This design was run with a modified .lib file in place of the original IHP SG13G2 PDK's. Gate delays, capacitances and power were changed (see the excerpt below), so these are not the results of the original IHP SG13G2. The PDK's .lef, .gds and wire RC files are unchanged.

**src/rtl/biquad_decimator_if.sv**
```systemverilog
// Sample input, averaged-result output handshake and overrun status of the decimator.
// master = the surrounding environment (drives samples, consumes results); slave = the decimator.
interface biquad_decimator_if #(
   parameter int W = 8
);
   logic         in_en;
   logic [W-1:0] x_in;
   logic [W-1:0] out_data;
   logic         out_valid;
   logic         out_ready;
   logic         overrun;

   modport master (
      output in_en, x_in, out_ready,
      input  out_data, out_valid, overrun
   );

   modport slave (
      input  in_en, x_in, out_ready,
      output out_data, out_valid, overrun
   );
endinterface

```
**src/rtl/biquad_decimator.sv**
```systemverilog
// Block-average decimator: result written to the FIFO on the final sample edge, visible one cycle later.
// Consumer stalls are absorbed by a 2-entry FIFO; a full FIFO drops new results and sets sticky overrun.

// Small synchronous FIFO with registered head: zero-bubble push when full if a pop happens on the same edge.
// Head stays in slot 0; entries shift down on pop, and an emptied FIFO keeps showing the last popped word.
module bqd_fifo #(
   parameter int DEPTH = 2,
   parameter int W     = 8
) (
   input  logic         i_clk,
   input  logic         i_rst_n,
   input  logic         i_wr_vld,
   input  logic [W-1:0] i_wr_dat,
   output logic         o_wr_rdy,
   output logic         o_rd_vld,
   output logic [W-1:0] o_rd_dat,
   input  logic         i_rd_rdy
);
   localparam int CW = $clog2(DEPTH + 1);

   logic [W-1:0]  r_mem [DEPTH];
   logic [CW-1:0] r_count;
   logic          w_pop;
   logic          w_push;
   logic [CW-1:0] w_wr_idx;

   assign w_pop    = (r_count != '0) && i_rd_rdy;
   assign o_wr_rdy = (r_count < CW'(DEPTH)) || w_pop;
   assign w_push   = i_wr_vld && o_wr_rdy;
   assign w_wr_idx = r_count - CW'(w_pop);
   assign o_rd_vld = (r_count != '0);
   assign o_rd_dat = r_mem[0];

   always_ff @(posedge i_clk) begin
      if (!i_rst_n) begin
         r_count <= '0;
         for (int i = 0; i < DEPTH; i++) begin
            r_mem[i] <= '0;
         end
      end else begin
         // Shift only occupied slots so slot 0 retains the last popped word when draining to empty.
         for (int i = 0; i < DEPTH - 1; i++) begin
            if (w_pop && (CW'(i + 1) < r_count)) begin
               r_mem[i] <= r_mem[i + 1];
            end
         end
         for (int i = 0; i < DEPTH; i++) begin
            if (w_push && (w_wr_idx == CW'(i))) begin
               r_mem[i] <= i_wr_dat;
            end
         end
         r_count <= r_count + CW'(w_push) - CW'(w_pop);
      end
   end
endmodule

module biquad_decimator #(
   parameter int DECIM = 4,
   parameter int W     = 8
) (
   input  logic                i_clk,
   input  logic                i_rst_n,
   biquad_decimator_if.slave   io_bus
);
   localparam int SH = $clog2(DECIM);
   localparam int AW = W + SH;

   logic signed [AW-1:0] r_acc;
   logic [SH-1:0]        r_cnt;
   logic                 r_overrun;

   logic signed [AW-1:0] w_x_ext;
   logic signed [AW-1:0] w_sum;
   logic                 w_final;
   logic [W-1:0]         w_result;
   logic                 w_wr_rdy;
   logic                 w_rd_vld;
   logic [W-1:0]         w_rd_dat;

   // Accumulator is wide enough for DECIM full-scale samples, so the sum never wraps.
   assign w_x_ext  = {{SH{io_bus.x_in[W-1]}}, io_bus.x_in};
   assign w_sum    = r_acc + w_x_ext;
   assign w_final  = io_bus.in_en && (r_cnt == SH'(DECIM - 1));
   assign w_result = W'(w_sum >>> SH);

   always_ff @(posedge i_clk) begin
      if (!i_rst_n) begin
         r_acc     <= '0;
         r_cnt     <= '0;
         r_overrun <= 1'b0;
      end else begin
         if (io_bus.in_en) begin
            if (w_final) begin
               r_acc <= '0;
               r_cnt <= '0;
            end else begin
               r_acc <= w_sum;
               r_cnt <= r_cnt + 1'b1;
            end
         end
         if (w_final && !w_wr_rdy) begin
            r_overrun <= 1'b1;
         end
      end
   end

   bqd_fifo #(
      .DEPTH (2),
      .W     (W)
   ) u_fifo (
      .i_clk    (i_clk),
      .i_rst_n  (i_rst_n),
      .i_wr_vld (w_final),
      .i_wr_dat (w_result),
      .o_wr_rdy (w_wr_rdy),
      .o_rd_vld (w_rd_vld),
      .o_rd_dat (w_rd_dat),
      .i_rd_rdy (io_bus.out_ready)
   );

   assign io_bus.out_valid = w_rd_vld;
   assign io_bus.out_data  = w_rd_dat;
   assign io_bus.overrun   = r_overrun;
endmodule

```
**src/flat_wrapper.sv**
```systemverilog
// flat-port wrapper written by rule: the top's interface ports become plain ports
module biquad_decimator_flat 
#(
   parameter int DECIM = 4,
   parameter int W     = 8
)
  (i_clk, i_rst_n, io_bus_in_en, io_bus_x_in, io_bus_out_ready, io_bus_out_data, io_bus_out_valid, io_bus_overrun);
  biquad_decimator_if #(.W(W)) io_bus_i ();
  input  logic i_clk;
  input  logic i_rst_n;
  input wire logic [$bits(io_bus_i.in_en)-1:0] io_bus_in_en;
  input wire logic [$bits(io_bus_i.x_in)-1:0] io_bus_x_in;
  input wire logic [$bits(io_bus_i.out_ready)-1:0] io_bus_out_ready;
  output wire logic [$bits(io_bus_i.out_data)-1:0] io_bus_out_data;
  output wire logic [$bits(io_bus_i.out_valid)-1:0] io_bus_out_valid;
  output wire logic [$bits(io_bus_i.overrun)-1:0] io_bus_overrun;
  assign io_bus_i.in_en = io_bus_in_en;
  assign io_bus_i.x_in = io_bus_x_in;
  assign io_bus_i.out_ready = io_bus_out_ready;
  assign io_bus_out_data = io_bus_i.out_data;
  assign io_bus_out_valid = io_bus_i.out_valid;
  assign io_bus_overrun = io_bus_i.overrun;
  biquad_decimator #(.DECIM(DECIM), .W(W)) u_core (.i_clk(i_clk), .i_rst_n(i_rst_n), .io_bus(io_bus_i));
endmodule
```
**config.mk**
```make
export PLATFORM = ihp-sg13g2
export DESIGN_NAME = biquad_decimator_flat
export DESIGN_NICKNAME = d
export VERILOG_FILES = /design/src/rtl/biquad_decimator_if.sv /design/src/rtl/biquad_decimator.sv /design/src/flat_wrapper.sv
export SDC_FILE = /design/constraint.sdc
export NUM_CORES = 1
export LEC_CHECK = 0
export BUFFER_PORTS_ARGS = -buffer_cell sg13g2_buf_2
export CAP_MARGIN = 30
export CELL_PAD_IN_SITES_DETAIL_PLACEMENT = 2
export CELL_PAD_IN_SITES_GLOBAL_PLACEMENT = 2
export CORE_UTILIZATION = 38
export DETAILED_ROUTE_END_ITERATION = 10
export GPL_ROUTABILITY_DRIVEN = 0
export LIB_FILES = /design/modified/sg13g2_stdcell_typ_1p20V_25C.lib
export PLACE_DENSITY = 0.78
export SETUP_SLACK_MARGIN = 0.15
export SLEW_MARGIN = 0
export SYNTH_ARGS = -nofsm -noshare
export SYNTH_HDL_FRONTEND = slang
export SYNTH_SLANG_ARGS = --single-unit
```
**constraint.sdc**
```tcl
create_clock -name i_clk -period 1.5 [get_ports i_clk]
set_input_delay 0.225 -clock i_clk [delete_from_list [all_inputs] [get_ports i_clk]]
set_output_delay 0.225 -clock i_clk [all_outputs]
set_load 0.02 [all_outputs]
```
**ihp-sg13g2_excerpts/config.mk**
```make
# From ihp-sg13g2/config.mk (excerpt)
# A value set with ?= is a default, which the design's own settings replace.
export DONT_USE_CELLS += \
sg13g2_lgcp_1 \
sg13g2_sighold \
sg13g2_slgcp_1 \
sg13g2_dfrbp_2
export IO_PLACER_V ?= Metal2
export IO_PLACER_H ?= Metal3
export MIN_ROUTING_LAYER    ?= Metal2
export MAX_ROUTING_LAYER    ?= Metal5
```
**ihp-sg13g2_excerpts/tech.lef**
```lef
# From ihp-sg13g2/lef/sg13g2_tech.lef (excerpt)
LAYER Metal2
  TYPE ROUTING ;
  DIRECTION VERTICAL ;
  PITCH 0.48 ;
  WIDTH 0.20 ;
END Metal2
LAYER Metal3
  TYPE ROUTING ;
  DIRECTION HORIZONTAL ;
  PITCH 0.42 ;
  WIDTH 0.20 ;
END Metal3
LAYER Metal4
  TYPE ROUTING ;
  DIRECTION VERTICAL ;
  PITCH 0.48 ;
  WIDTH 0.20 ;
END Metal4
LAYER Metal5
  TYPE ROUTING ;
  DIRECTION HORIZONTAL ;
  PITCH 0.42 ;
  WIDTH 0.20 ;
END Metal5
# From ihp-sg13g2/lef/sg13g2_stdcell.lef (excerpt)
SITE CoreSite
  CLASS CORE ;
  SIZE 0.48 BY 3.78 ;
END CoreSite
```
**ihp-sg13g2_excerpts/setRC.tcl**
```tcl
# From ihp-sg13g2/setRC.tcl (excerpt)
# kohm/um and pF/um, for estimates until the routed wires are extracted.
set_layer_rc -layer Metal2 -resistance 2.53519E-03 -capacitance 1.69121E-04
set_layer_rc -layer Metal3 -resistance 1.54329E-03 -capacitance 1.82832E-04
set_layer_rc -layer Metal4 -resistance 6.31424E-04 -capacitance 1.66454E-04
set_layer_rc -layer Metal5 -resistance 6.84051E-04 -capacitance 8.57431E-05
set_wire_rc -signal -resistance 2.07259E-03 -capacitance 1.73072E-04
set_wire_rc -clock -resistance 2.48603E-03 -capacitance 1.44812E-04
```
**ihp-sg13g2_excerpts/modified/cells.lib**
```liberty
/* Modified .lib (not the original IHP SG13G2 values) */
/* An excerpt, not the whole library; the values are the modified ones that the flow read. Cells:
   for some kinds of gate, the type with the most total area after synthesis of the first run. Some
   cells of the worst setup path after layout of the first run are included. Delay tables are given
   for some arcs of that path, cut to the rows and columns near its slews and loads. The other
   tables are samples, cut to their first index points. Everything else is left out. */
/* /design/modified/sg13g2_stdcell_typ_1p20V_25C.lib (modified) */
library (sg13g2_stdcell_typ_1p20V_25C) {
  delay_model : table_lookup;
  capacitive_load_unit (1,pf);
  leakage_power_unit : "1pW";
  time_unit : "1ns";
  voltage_unit : "1V";
  input_threshold_pct_fall : 50;
  input_threshold_pct_rise : 50;
  nom_voltage : 1.2;
  output_threshold_pct_fall : 50;
  output_threshold_pct_rise : 50;
  slew_lower_threshold_pct_fall : 20;
  slew_lower_threshold_pct_rise : 20;
  slew_upper_threshold_pct_fall : 80;
  slew_upper_threshold_pct_rise : 80;
  power_lut_template (POWER_7x7ds1) {
    variable_1 : input_transition_time;
    variable_2 : total_output_net_capacitance;
  }
  lu_table_template (TIMING_DELAY_7x7ds1) {
    variable_1 : input_net_transition;
    variable_2 : total_output_net_capacitance;
  }
  power_lut_template (passive_POWER_7x1ds1) {
    variable_1 : input_transition_time;
  }
  cell (sg13g2_a21oi_1) {
    area : 9.072;
    cell_leakage_power : 45.7908;
    pin (Y) {
      direction : "output";
      function : "!((A1*A2)+B1)";
    }
    pin (A1) {
      direction : "input";
      capacitance : 0.00325503;
    }
    pin (A2) {
      direction : "input";
      capacitance : 0.00329345;
    }
    pin (B1) {
      direction : "input";
      capacitance : 0.00310855;
    }
  }
  cell (sg13g2_a21oi_2) {
    area : 14.5152;
    pin (Y) {
      direction : "output";
      function : "!((A1*A2)+B1)";
      timing () {
        related_pin : "A2";
        timing_sense : negative_unate;
        timing_type : combinational;
        cell_fall (TIMING_DELAY_7x7ds1) {
          index_1 ("0.0186, 0.0966");
          index_2 ("0.001, 0.0468");
          values ( \
            "0.0411324, 0.139304", \
            "0.0693875, 0.177065" \
          );
        }
      }
    }
    pin (A1) {
      direction : "input";
      capacitance : 0.00627808;
    }
    pin (A2) {
      direction : "input";
      capacitance : 0.0065667;
    }
    pin (B1) {
      direction : "input";
      capacitance : 0.00609132;
    }
  }
  cell (sg13g2_and2_1) {
    area : 9.072;
    cell_leakage_power : 83.9421;
    pin (X) {
      direction : "output";
      function : "(A*B)";
    }
    pin (A) {
      direction : "input";
      capacitance : 0.00264426;
    }
    pin (B) {
      direction : "input";
      capacitance : 0.00263756;
    }
  }
  cell (sg13g2_and3_1) {
    area : 12.7008;
    pin (X) {
      direction : "output";
      function : "(A*B*C)";
      timing () {
        related_pin : "A";
        timing_sense : positive_unate;
        timing_type : combinational;
        cell_fall (TIMING_DELAY_7x7ds1) {
          index_1 ("0.0186, 0.0966, 0.174");
          index_2 ("0.001, 0.0234");
          values ( \
            "0.0488682, 0.0950616", \
            "0.0769875, 0.124373", \
            "0.0950146, 0.143748" \
          );
        }
      }
    }
    pin (A) {
      direction : "input";
      capacitance : 0.00263715;
    }
    pin (B) {
      direction : "input";
      capacitance : 0.00261499;
    }
    pin (C) {
      direction : "input";
      capacitance : 0.00262338;
    }
  }
  cell (sg13g2_buf_1) {
    area : 7.2576;
    cell_leakage_power : 80.5314;
    pin (X) {
      direction : "output";
      function : "A";
      timing () {
        related_pin : "A";
        timing_sense : positive_unate;
        timing_type : combinational;
        cell_fall (TIMING_DELAY_7x7ds1) {
          index_1 ("0.0186, 0.0966");
          index_2 ("0.001, 0.0234, 0.039");
          values ( \
            "0.0469015, 0.096023, 0.127069", \
            "0.0760784, 0.126501, 0.157606" \
          );
        }
      }
    }
    pin (A) {
      direction : "input";
      capacitance : 0.00235393;
    }
  }
  cell (sg13g2_dfrbpq_1) {
    area : 48.9888;
    cell_leakage_power : 265.468;
    pin (Q) {
      direction : "output";
      function : "IQ";
    }
    pin (CLK) {
      direction : "input";
      capacitance : 0.00218805;
      internal_power () {
        rise_power (passive_POWER_7x1ds1) {
          index_1 ("0.0186, 0.0966, 0.174");
          values ( \
            "0.0114887, 0.0110869, 0.0111144" \
          );
        }
      }
    }
    pin (D) {
      direction : "input";
      capacitance : 0.0011215;
    }
    pin (RESET_B) {
      direction : "input";
      capacitance : 0.00401846;
    }
    ff (IQ,IQN) {
      clear : "RESET_B'";
      clocked_on : "CLK";
      next_state : "D";
    }
  }
  cell (sg13g2_dfrbpq_2) {
    area : 50.8032;
    pin (Q) {
      direction : "output";
      function : "IQ";
      timing () {
        related_pin : "CLK";
        timing_sense : non_unate;
        timing_type : rising_edge;
        cell_rise (TIMING_DELAY_7x7ds1) {
          index_1 ("0.0186, 0.0966");
          index_2 ("0.001, 0.0468, 0.078");
          values ( \
            "0.154081, 0.220105, 0.26018", \
            "0.188626, 0.254642, 0.294686" \
          );
        }
      }
    }
    pin (CLK) {
      direction : "input";
      capacitance : 0.00219546;
    }
    pin (D) {
      direction : "input";
      capacitance : 0.00112439;
    }
    pin (RESET_B) {
      direction : "input";
      capacitance : 0.00405327;
    }
    ff (IQ,IQN) {
      clear : "RESET_B'";
      clocked_on : "CLK";
      next_state : "D";
    }
  }
  cell (sg13g2_inv_1) {
    area : 5.4432;
    cell_leakage_power : 23.3112;
    pin (Y) {
      direction : "output";
      function : "!(A)";
      timing () {
        related_pin : "A";
        timing_sense : negative_unate;
        timing_type : combinational;
        cell_rise (TIMING_DELAY_7x7ds1) {
          index_1 ("0.0186, 0.0966, 0.174");
          index_2 ("0.001, 0.0234, 0.039");
          values ( \
            "0.0172743, 0.0713134, 0.107635", \
            "0.0334601, 0.106998, 0.144767", \
            "0.0415458, 0.135265, 0.177439" \
          );
        }
      }
    }
    pin (A) {
      direction : "input";
      capacitance : 0.00252336;
    }
  }
  cell (sg13g2_mux2_1) {
    area : 18.144;
    cell_leakage_power : 125.633;
    pin (X) {
      direction : "output";
      function : "(!S*A0)+(S*A1)";
      timing () {
        related_pin : "A0";
        timing_sense : positive_unate;
        timing_type : combinational;
        cell_rise (TIMING_DELAY_7x7ds1) {
          index_1 ("0.0186, 0.0966, 0.174");
          index_2 ("0.001, 0.0234");
          values ( \
            "0.0660981, 0.125182", \
            "0.0958103, 0.155173", \
            "0.116029, 0.176139" \
          );
        }
      }
    }
    pin (A0) {
      direction : "input";
      capacitance : 0.00308641;
    }
    pin (A1) {
      direction : "input";
      capacitance : 0.00320192;
    }
    pin (S) {
      direction : "input";
      capacitance : 0.00560584;
    }
  }
  cell (sg13g2_nand3_1) {
    area : 9.072;
    cell_leakage_power : 33.1302;
    pin (Y) {
      direction : "output";
      function : "!(A*B*C)";
    }
    pin (A) {
      direction : "input";
      capacitance : 0.00296616;
    }
    pin (B) {
      direction : "input";
      capacitance : 0.00309977;
    }
    pin (C) {
      direction : "input";
      capacitance : 0.00306855;
    }
  }
  cell (sg13g2_nand4_1) {
    area : 10.8864;
    pin (Y) {
      direction : "output";
      function : "!(A*B*C*D)";
      timing () {
        related_pin : "A";
        timing_sense : negative_unate;
        timing_type : combinational;
        cell_fall (TIMING_DELAY_7x7ds1) {
          index_1 ("0.0966, 0.174");
          index_2 ("0.001, 0.0234");
          values ( \
            "0.0624629, 0.202126", \
            "0.0762773, 0.227059" \
          );
        }
      }
    }
    pin (A) {
      direction : "input";
      capacitance : 0.00295716;
    }
    pin (B) {
      direction : "input";
      capacitance : 0.00310065;
    }
    pin (C) {
      direction : "input";
      capacitance : 0.00311994;
    }
    pin (D) {
      direction : "input";
      capacitance : 0.00308932;
    }
  }
  cell (sg13g2_nor2_1) {
    area : 7.2576;
    cell_leakage_power : 49.7541;
    pin (Y) {
      direction : "output";
      function : "!(A+B)";
      timing () {
        related_pin : "A";
        timing_sense : negative_unate;
        timing_type : combinational;
        cell_rise (TIMING_DELAY_7x7ds1) {
          index_1 ("0.0186, 0.0966, 0.174");
          index_2 ("0.001, 0.0234");
          values ( \
            "0.0255882, 0.105479", \
            "0.0400225, 0.124464", \
            "0.0478655, 0.14103" \
          );
        }
      }
      internal_power () {
        related_pin : "B";
        rise_power (POWER_7x7ds1) {
          index_1 ("0.0186, 0.0966");
          index_2 ("0.001, 0.0234, 0.039");
          values ( \
            "0.00169615, 0.0020134, 0.00201531", \
            "0.00163281, 0.00182107, 0.00184804" \
          );
        }
      }
    }
    pin (A) {
      direction : "input";
      capacitance : 0.00301027;
    }
    pin (B) {
      direction : "input";
      capacitance : 0.00288987;
    }
  }
  cell (sg13g2_o21ai_1) {
    area : 9.072;
    cell_leakage_power : 91.1808;
    pin (Y) {
      direction : "output";
      function : "!((A1+A2)*B1)";
      timing () {
        related_pin : "A1";
        timing_sense : negative_unate;
        timing_type : combinational;
        cell_rise (TIMING_DELAY_7x7ds1) {
          index_1 ("0.0186, 0.0966");
          index_2 ("0.001, 0.0234");
          values ( \
            "0.0608258, 0.203501", \
            "0.086767, 0.232989" \
          );
        }
      }
      internal_power () {
        related_pin : "B1";
        rise_power (POWER_7x7ds1) {
          index_1 ("0.0186, 0.0966");
          index_2 ("0.001, 0.0234");
          values ( \
            "0.00126008, 0.0016422", \
            "0.00114597, 0.00146658" \
          );
        }
      }
    }
    pin (A1) {
      direction : "input";
      capacitance : 0.00320297;
    }
    pin (A2) {
      direction : "input";
      capacitance : 0.00317357;
    }
    pin (B1) {
      direction : "input";
      capacitance : 0.00304915;
    }
  }
  cell (sg13g2_or2_1) {
    area : 9.072;
    cell_leakage_power : 82.7244;
    pin (X) {
      direction : "output";
      function : "(A+B)";
      timing () {
        related_pin : "A";
        timing_sense : positive_unate;
        timing_type : combinational;
        cell_rise (TIMING_DELAY_7x7ds1) {
          index_1 ("0.0186, 0.0966");
          index_2 ("0.001, 0.0234, 0.039");
          values ( \
            "0.0394567, 0.0856387, 0.116042", \
            "0.0654713, 0.11202, 0.14246" \
          );
        }
      }
    }
    pin (A) {
      direction : "input";
      capacitance : 0.00212313;
    }
    pin (B) {
      direction : "input";
      capacitance : 0.00197552;
    }
  }
  cell (sg13g2_tiehi) {
    area : 7.2576;
    cell_leakage_power : 31.3557;
    pin (L_HI) {
      direction : "output";
      function : "1";
    }
  }
  cell (sg13g2_xnor2_1) {
    area : 14.5152;
    cell_leakage_power : 107.122;
    pin (Y) {
      direction : "output";
      function : "!(A^B)";
      timing () {
        related_pin : "A";
        timing_sense : non_unate;
        timing_type : combinational;
        cell_rise (TIMING_DELAY_7x7ds1) {
          index_1 ("0.0186, 0.0966");
          index_2 ("0.001, 0.0234");
          values ( \
            "0.056028, 0.192007", \
            "0.0843959, 0.22514" \
          );
        }
      }
    }
    pin (A) {
      direction : "input";
      capacitance : 0.00455365;
    }
    pin (B) {
      direction : "input";
      capacitance : 0.00412153;
    }
  }
}
```
The following results are with the modified .lib, not the original.
# Word-level counts from Yosys, hierarchy flattened
# Memory sizes are Yosys's and may differ from the RTL's.
# Cells that the tools add are included.
# classes
reduce_logical	11
magnitude_cmp	2
mux	15
n_eq_ne	2
n_addsub	5
n_bitwise	3
# ops
cell	count
8-bit 2-to-1 mux	3
10-bit by 8-bit adder with 10-bit output	1
1-bit 2-to-1 mux	10
10-bit 2-to-1 mux	1
1-bit logical AND	7
2-bit by 1-bit subtractor with 2-bit output	2
1-bit bitwise OR	3
2-bit by 1-bit adder with 2-bit output	1
2-bit by 1-bit adder with 2-bit output (second input constant)	1
2-bit by 1-bit equality test with 1-bit output (second input constant)	1
2-bit equality test (second input constant)	1
2-bit zero test	1
1-bit by 2-bit less-than comparator with 1-bit output (first input constant)	1
2-bit less-than comparator (second input constant)	1
2-bit 2-to-1 mux	1
2-bit nonzero test	1
1-bit zero test	1
1-bit logical OR	1
# word_totals
input_bits	12
memories	1
reg_bits	15
ramBits	16
# memory_table
name	words	word_bits	rd	rd_clocked_by_memory_dff	wr	line_no	text
u_core.u_fifo.r_mem	2	8	2	0	2	biquad_decimator.sv:21	logic [W-1:0] r_mem [DEPTH];

# Longest topological paths before layout
# Gate-level depths: netlist of the first run.
# depth
ltp_word	9
ltp_mapped	8
depth_no_buf	7

# Cells and area by module
# A second synthesis of the first run with hierarchy kept.
# hier_totals
hier_cells	260
area_unflattened_um2	3836.9
# modules_own_cells
mod	seq_area_each_um2	area_per_inst_um2	cells_each	n_inst
biquad_decimator	636.9	1973.8	146	1
bqd_fifo	881.8	1863.0	114	1

# Least setup slack after synthesis of the first run
# OpenSTA, ideal clock, no wires.
# synth_path
kind	input to register
from	in io_bus_x_in[1]
to	mem u_core.u_fifo.r_mem[1][5], in the netlist u_core.u_fifo.r_mem[0][13]
path_stages	7
n_path_buf	0
path_slack_ns	0.238
t_required_ns	1.386
arrival_time_ns	1.148
path_cell_list	a22oi_1 > o21ai_1 > nand4_1 > and3_1 > a221oi_1 > xnor2_1 > o21ai_1
# synth_lines
item	line_no	text
from (decl)	flat_wrapper.sv:12	input wire logic [$bits(io_bus_i.x_in)-1:0] io_bus_x_in;
to (decl)	biquad_decimator.sv:21	

# Worst setup path in the final report of the first run
# layout_path
from	reg u_core.r_acc[1]
to	reg u_core.r_acc[7]
# layout_between
elab_chain_cells	2
# layout_rtl
item	line_no	text
from (decl)	biquad_decimator.sv:68	logic signed [AW-1:0] r_acc;
from (signal assigned)	biquad_decimator.sv:97	r_acc <= w_sum;
10-bit by 8-bit adder with 10-bit output	biquad_decimator.sv:82	assign w_sum = r_acc + w_x_ext;
10-bit 2-to-1 mux	biquad_decimator.sv:93	if (w_final) begin
# Every way passes these cells.
# A chain may end at the register's enable or synchronous reset.

# The excerpt's cells in the synthesized netlist of the first run
# synth_cells_by_type
cell	count	area_um2
dfrbpq_1	31	1518.7
o21ai_1	28	254.0
nor2_1	31	225.0
nand3_1	17	154.2
a21oi_1	16	145.2
xnor2_1	10	145.2
buf_1	15	108.9
and2_1	8	72.6
inv_1	9	49.0
and3_1	3	38.1
mux2_1	2	36.3
nand4_1	2	21.8
or2_1	2	18.1
tiehi	1	7.3
types not in the excerpt (12)	58	603.8
total	233	3398.0

# Slew, load and delay along the final worst setup path of the first run
# Loads are pin plus wire capacitance. Wire resistance can move a delay away from a plain table lookup.
# layout_launch
kind	register to register
launch_clock_arrival_ns	0.1942
# layout_arcs
cell	arc	edge_in_out	wire_delay_in_ns	input_transition_ns	fanout	load_cap_pF	arc_delay_ns
dfrbpq_2	CLK to Q	rise to rise	0.0000	0.0326	3	0.0128	0.1773
a22oi_1	A2 to Y	rise to fall	0.0001	0.0365	2	0.0089	0.0904
o21ai_1	A1 to Y	fall to rise	0.0001	0.0768	3	0.0129	0.1573
nand4_1	A to Y	rise to fall	0.0002	0.1442	2	0.0070	0.1102
buf_1	A to X	fall to fall	0.0000	0.0938	1	0.0036	0.0808
and3_1	A to X	fall to fall	0.0000	0.0210	1	0.0044	0.0567
a221oi_1	B2 to Y	fall to rise	0.0000	0.0232	1	0.0034	0.1315
buf_2	A to X	rise to rise	0.0000	0.1132	3	0.0170	0.1099
buf_1	A to X	rise to rise	0.0003	0.0423	1	0.0045	0.0624
a21o_1	A2 to X	rise to rise	0.0000	0.0256	1	0.0094	0.1154
a21oi_2	A2 to Y	rise to fall	0.0001	0.0530	1	0.0022	0.0564
# layout_capture
arrival_time_ns	1.3434
t_required_ns	1.5850
path_slack_ns	0.2416

The following results are with the modified .lib, not the original.
==> results.md, run 1 <==
- Routed Metal2 length: 4.35 mm
- Horiz. Die Dim: 130 µm
- Cell Area, Synth: 3400 µm²
- Area growth syn-to-layout: 18.7%
- Hpwl dp: 5.72 mm
- N_diodes: 0
- DRC viols: 0
- Layout cell share with drive strength beyond 1: 13.0%
- Fraction of synthesized area in multiplexers: 1.07%
- Tmin final: 1.26 ns
- Crit. End Element: flip-flop
- CP max FO: 3
- Fmax: 0.795 GHz
- ANT nets after route: 0
- Worst Path Required: 1.59 ns
- Port bufs: 21
- Cts bufs inserted: 9
- CP startpoint kind: flip-flop
- Reg area: 1520 µm²
- Synth warnings: 1
- Vias in the first global route: 1858
- # setup viols final: 0
- Routed len/inst: 24.8 µm
- Initial Utilization: 39.8%
- Most frequent cells after synthesis: dfrbpq_1, nor2_1, o21ai_1
- Pin count of the biggest net entering global routing: 9
- CP peak stage delay: 0.18 ns
- CTS tree: built
- DR WL Metal4: 45 µm
- MaxCap Viol Count: 0
- Post-synthesis compound-gate area fraction: 18.4%
- Clock slew at reported path FFs: 0.03 ns
- Largest family of logic cells by synthesized area: simple AND/OR/NAND/NOR gates
- Slew Viols, Final: 0
- CP cell instances: a22oi_1, o21ai_1, nand4_1, buf_1, and3_1, a221oi_1, buf_2, buf_1, a21o_1, a21oi_2
- Total GRT Usage: 6.44%
- Row cnt: 24
- Unrepaired setup endpoints after global routing: no
- Static Leak: 0.156 µW
- Syn Area/Cell: 14.6 µm²
- Gate Count Post-Synth: 233
- Skew-Pair Late Insertion Delay: 0.19 ns
- Chip Height: 130 µm
- TNS Setup: 0 ns
- Total die area: 16800 µm²
- WHS Path Cells: 3
- Final wirelength: 7.47 mm
- Filler cells: 590
- Final period utilization: 83.9%
- Clk sinks: 31
- Metal3 wire length: 3.08 mm
- Predominant post-synthesis flop cell: dfrbpq_1
- Arrival time at the worst endpoint: 1.34 ns
- Most common cell on crit path: buf_1
- CTS H-tree depth: 3
- Worst reg-to-reg path cell count: 10
- Final count of hold timing violations: 0
- Leading post-synthesis cells by cell area: dfrbpq_1, o21ai_1, nor2_1, nand3_1, a21oi_1
- Yosys reg bits: 31
- Via/cell ratio: 5.67
- Peak VDD IR: 3.02 mV
- WP buf/inv: 3
- Clk buf depth: 2
- Final global-route overflow total: 0
- N_taps: 0
- Min-Delay Path Class: in -> reg
- Worst setup path class: reg -> reg
- Layout Nets: 314
- Max-slew headroom: 91.6%
- Top delay family on crit path: compound AO/OA/AOI/OAI gates
- Max-fanout violation count: 0
- Core region area: 8530 µm²
- Simple-Gate Fraction of Synth Area: 24.2%
- Fin cells: 301
- Xor/xnor share of the synthesized area: 6.83%
- Clock root cell: buf_4
- Area of the multi-input gates: 1740 µm²
- Yosys top cell area share: 44.7%
- Number of distinct library cells after synthesis: 26
- CTS Hold Buffers Added: 0
- Dpl cells: 280
- Worst-Margin Slew: 0.210 ns
- I/O Pins: 22
- WP depth: 10
- Final Skew: 0.00351 ns
- Routed via count: 1707
- Post-synth top area cell: dfrbpq_1
- Sequential fraction of the synthesis area: 44.7%
- Result of the run: finished, final reports clean
- Initial antenna violation count: 0
- Pre-antenna DRT Iters: 4
- Slowest CP cell: dfrbpq_2
- First-pass GRT wire length: 11.6 mm
- Pwr/cell area: 481 nW/µm²
- Initial drt markers: 76
## metrics by stage
stage	hold slack [ns]	utilization, %	setup WS [ns]	area, µm²	total power [µW]
after CTS	0.206	45.9	0.165	3920	1930
after floorplan	0.238	-	0.238	3620	1420
after global placement	0.245	44.3	0.106	3780	1490
final	0.213	47.3	0.242	4030	1940
after detailed placement	0.246	44.3	0.0865	3780	1500
after global routing	0.199	47.3	0.119	4030	2030
## where the power goes
group          switching, µW  internal, µW  total (µW)
Combinational            152           116         268
Sequential              25.6          1210        1240
Clock                    182           249         431
## layout by cell type, fill, tap and decap left out
master	instances
nor2_1	31
tiehi	31
dfrbpq_1	29
o21ai_1	28
buf_2	25
nand2_1	19
buf_1	19
nand3_1	17
a21oi_1	15
xnor2_1	10
a22oi_1	10
inv_1	9
buf_4	9
and2_1	8
a21o_1	8
xor2_1	6
nand2b_1	4
and3_1	3
and4_1	3
or2_1	2
nand4_1	2
nor2b_1	2
nor4_2	2
mux2_1	2
dfrbpq_2	2
a221oi_1	1
a21oi_2	1
or3_1	1
nand3b_1	1
nor3_1	1
## kinds of logic after synthesis
group                  Yosys count
XOR/XNOR                        16
AO/OA/AOI/OAI                   63
AND/OR/NAND/NOR                 96
other                            1
flip-flops                      31
buffers and inverters           24
multiplexers                     2
## layer usage
| metal | global-route usage (%) | part of all wire [%] |
|---|---|---|
| Metal5 | 0 | 0 |
| Metal4 | 0.0572 | 0.60 |
| Metal3 | 9.66 | 41 |
| Metal2 | 16.9 | 58 |
## state kept, by name, summed over array words and instances (netlist names)
name,flops
u_core.io_bus.overrun,1
u_core.r_acc,10
u_core.r_cnt,2
u_core.u_fifo.r_count,2
u_core.u_fifo.r_mem,16
## path summary, 6_finish.rpt
check	start	endpoint	slack (ns)
max reg2reg	u_core.r_acc[1]	u_core.r_acc[7]	0.24
min reg2reg	u_core.io_bus.overrun	u_core.io_bus.overrun	0.25
max	u_core.r_acc[1]	u_core.r_acc[7]	0.24
min	i_rst_n	u_core.u_fifo.r_count[0]	0.21
## worst reg2reg max path: stages, from the launching register on
cell	delay [ns]
dfrbpq_2	0.18
a22oi_1	0.09
o21ai_1	0.16
nand4_1	0.11
buf_1	0.08
and3_1	0.06
a221oi_1	0.13
buf_2	0.11
buf_1	0.06
a21o_1	0.12
a21oi_2	0.06
## cell type report
| cell class | instances | share of cell area, % |
|---|---|---|
| Tie cell | 31 | 5.58 |
| Clock buffer | 10 | 3.42 |
| Inverter | 9 | 1.21 |
| Sequential cell | 31 | 37.7 |
| Timing Repair Buffer | 43 | 8.86 |
| Multi-Input combinational cell | 177 | 43.2 |
## what timing repair did
item	in CTS	in global routing
setup buffers	0	11
setup endpoints to repair	0	11
endpoints found under the hold margin	0	0
resized for setup	0	7
(Power assumes the default switching activity.)
==> run 2: changes to the inputs <==
- ABC_AREA: unset -> 1
- CORE_UTILIZATION: 38 -> 33
- PLACE_DENSITY: 0.78 -> 0.74
- clock period: 1.5 -> 1.12 ns (I/O delays scaled with it)
The following results are with the modified .lib, not the original.
==> results.md, run 2 <==
- Layout Utilization: 43.6%
- Chip Height: 133 µm
- Peak VDD IR: 5.27 mV
- Worst-Margin Slew: 0.187 ns
- CTS tree: built
- Max-slew headroom: 92.6%
- Static Leak: 0.180 µW
- Area growth syn-to-layout: 26.3%
- Final count of hold timing violations: 0
- Hpwl dp: 5.07 mm
- Cts bufs inserted: 9
- Horiz. Die Dim: 133 µm
- Crit. End Element: flip-flop
- Min-Delay Path Class: in -> reg
- Capture point of the worst reg-to-reg path: u_core.u_fifo.r_mem[0][0]
- CTS H-tree depth: 3
- CP startpoint: u_core.r_acc[2]
- CTS Hold Buffers Added: 0
- Max-fanout violation count: 0
- Synth warnings: 1
- Worst setup path class: reg -> reg
- Most frequent cells after synthesis: nor2_1, inv_1, dfrbpq_1
- First-pass GRT wire length: 10.9 mm
- CP max FO: 3
- Total GRT Usage: 5.66%
- Cell area after layout: 4040 µm²
- N_taps: 0
- Leading post-synthesis cells by cell area: dfrbpq_1, nor2_1, inv_1, nand2_1, a21oi_1
- Clock root cell: buf_4
- Core region area: 9250 µm²
- Initial Utilization: 34.5%
- Pwr/cell area: 644 nW/µm²
- Routed len/inst: 22.3 µm
- Cell Area, Synth: 3200 µm²
- Result of the run: finished, final reports clean
- R2R setup slack: 0.12 ns
- Clk sinks: 31
- Number of distinct library cells after synthesis: 24
- Sequential fraction of the synthesis area: 47.5%
- Routed via count: 1598
- Dpl cells: 284
- Yosys reg bits: 31
- ANT nets after route: 0
- # setup viols final: 0
- Filler cells: 657
- Gate Count Post-Synth: 235
- Arrival time at the worst endpoint: 1.09 ns
- Min-delay src: i_rst_n
- Row cnt: 25
- Commonest non-fill, non-tap cell in the layout: nor2_1
- Reg with most FFs: u_core.u_fifo.r_mem
- Clk buf depth: 2
- Worst reg-to-reg path cell count: 9
- Layout Nets: 327
- Syn Area/Cell: 13.6 µm²
- Fin cells: 314
- Post-synth top area cell: dfrbpq_1
- Skew-Pair Late Insertion Delay: 0.20 ns
- Predominant post-synthesis flop cell: dfrbpq_1
- Via/cell ratio: 5.09
- Slew Viols, Final: 0
- Clock slew at reported path FFs: 0.04 ns
- Fmax: 0.996 GHz
- Largest regs: u_core.u_fifo.r_mem: 16 flops, u_core.r_acc: 10 flops
- Total die area: 17800 µm²
- Vias in the first global route: 1757
- Hold EP: u_core.r_acc[9]
- Final wirelength: 7.01 mm
- Layout cell share with drive strength beyond 1: 27.4%
- CP startpoint kind: flip-flop
- Final Skew: 0.00709 ns
- Unrepaired setup endpoints after global routing: yes
- Pin count of the biggest net entering global routing: 9
- Port bufs: 21
- Final global-route overflow total: 0
- Worst hold slack: 0.125 ns
- Worst r2r src: u_core.r_acc[2]
- MaxCap Viol Count: 0
- Most frequent cells in the layout: nor2_1, inv_1, tiehi
- Max FFs per register: 16
- WHS Path Cells: 2
- Placed cell areas: 3590 µm²
- Most frequent cell after synthesis: nor2_1
- N_diodes: 0
- Worst Path Required: 1.20 ns
- Tmin final: 1.00 ns
- DRC viols: 0
- Pre-antenna DRT Iters: 4
- Initial antenna violation count: 0
- Final period utilization: 89.7%
- Initial drt markers: 44
- Yosys top cell area share: 47.5%
- I/O Pins: 22
- TNS Setup: 0 ns
-- run 2: cell count changes after synthesis, sizes merged, moves of 4 or more --
cell / previous run / this run
xnor2: 10 / 6
a21o: 8 / 0
buf: 15 / 9
nor3: 1 / 13
and2: 8 / 2
nand2: 19 / 25
nor2b: 2 / 11
nand3: 17 / 1
o21ai: 28 / 11
nor2: 31 / 53
inv: 9 / 40
-- run 2: final cells by class --
| type | count | area [µm²] | share of cell area, % |
|---|---|---|---|
| sequential | 31 | 1530 | 37.8 |
| multi-input combinational | 154 | 1490 | 36.9 |
| timing repair buffer | 48 | 415 | 10.3 |
| inverter | 40 | 243 | 6.02 |
| tie | 31 | 225 | 5.57 |
| clock buffer | 10 | 138 | 3.42 |
-- run 2: how the worst max path moves through the flow --
stage                                            to  slack, ns  depth (start not counted)
after floorplan           u_core.u_fifo.r_mem[0][4]       0.25                         12
after global placement              u_core.r_acc[1]       0.07                         11
after detailed placement  u_core.u_fifo.r_mem[0][4]       0.06                         16
after CTS                 u_core.u_fifo.r_mem[0][4]       0.14                         14
after global routing      u_core.u_fifo.r_mem[0][0]       0.04                          9
final                     u_core.u_fifo.r_mem[0][0]       0.12                          9
-- run 2: kinds of logic (layout without fill, tap and decap cells) --
family	after synthesis	count (layout)	share of synthesized area, %
AND/OR/NAND/NOR	108	108	27.3
buffers and inverters	49	98	9.59
XOR/XNOR	9	9	4.09
other	1	31	0.227
flip-flops	31	31	47.5
AO/OA/AOI/OAI	37	37	11.3
-- run 2: timing repair --
item / in CTS / in global routing
endpoints found under the hold margin: 0 / 0
pin swaps: 3 / 11
setup endpoints to repair: 15 / 22
gates resized for setup: 6 / 28
setup buffers: 7 / 13
-- run 2: metrics by stage --
step,power (µW),setup WS [ns]
2_1_floorplan,1840,0.247
3_3_place_gp,1920,0.0684
3_5_place_dp,1930,0.0563
4_1_cts,2550,0.138
5_1_grt,2720,0.0385
6_report,2600,0.116
-- run 2: worst max-delay path, stage by stage, from the launching register on --
cell and delay (ns):
dfrbpq_2 0.17, xor2_1 0.14, buf_1 0.09, buf_1 0.06, buf_2 0.06, buf_1 0.06
xnor2_1 0.06, buf_2 0.09, o21ai_1 0.10, o21ai_1 0.05
-- run 2: routing by layer --
| metal | up-vias | part of all wire, % | track usage [%] | wire length (µm) |
|---|---|---|---|---|
| Metal4 | 0 | 0.24 | 0 | 17 |
| Metal1 | 890 | - | - | - |
| Metal3 | 4 | 40 | 8.40 | 2800 |
| Metal2 | 704 | 60 | 15.0 | 4190 |
| Metal5 | - | 0 | 0 | 0 |
-- run 2: report_power, final --
group / total [µW] / switching (µW) / internal, µW
Sequential: 1640 / 18.8 / 1620
Combinational: 368 / 218 / 150
Clock: 589 / 255 / 334
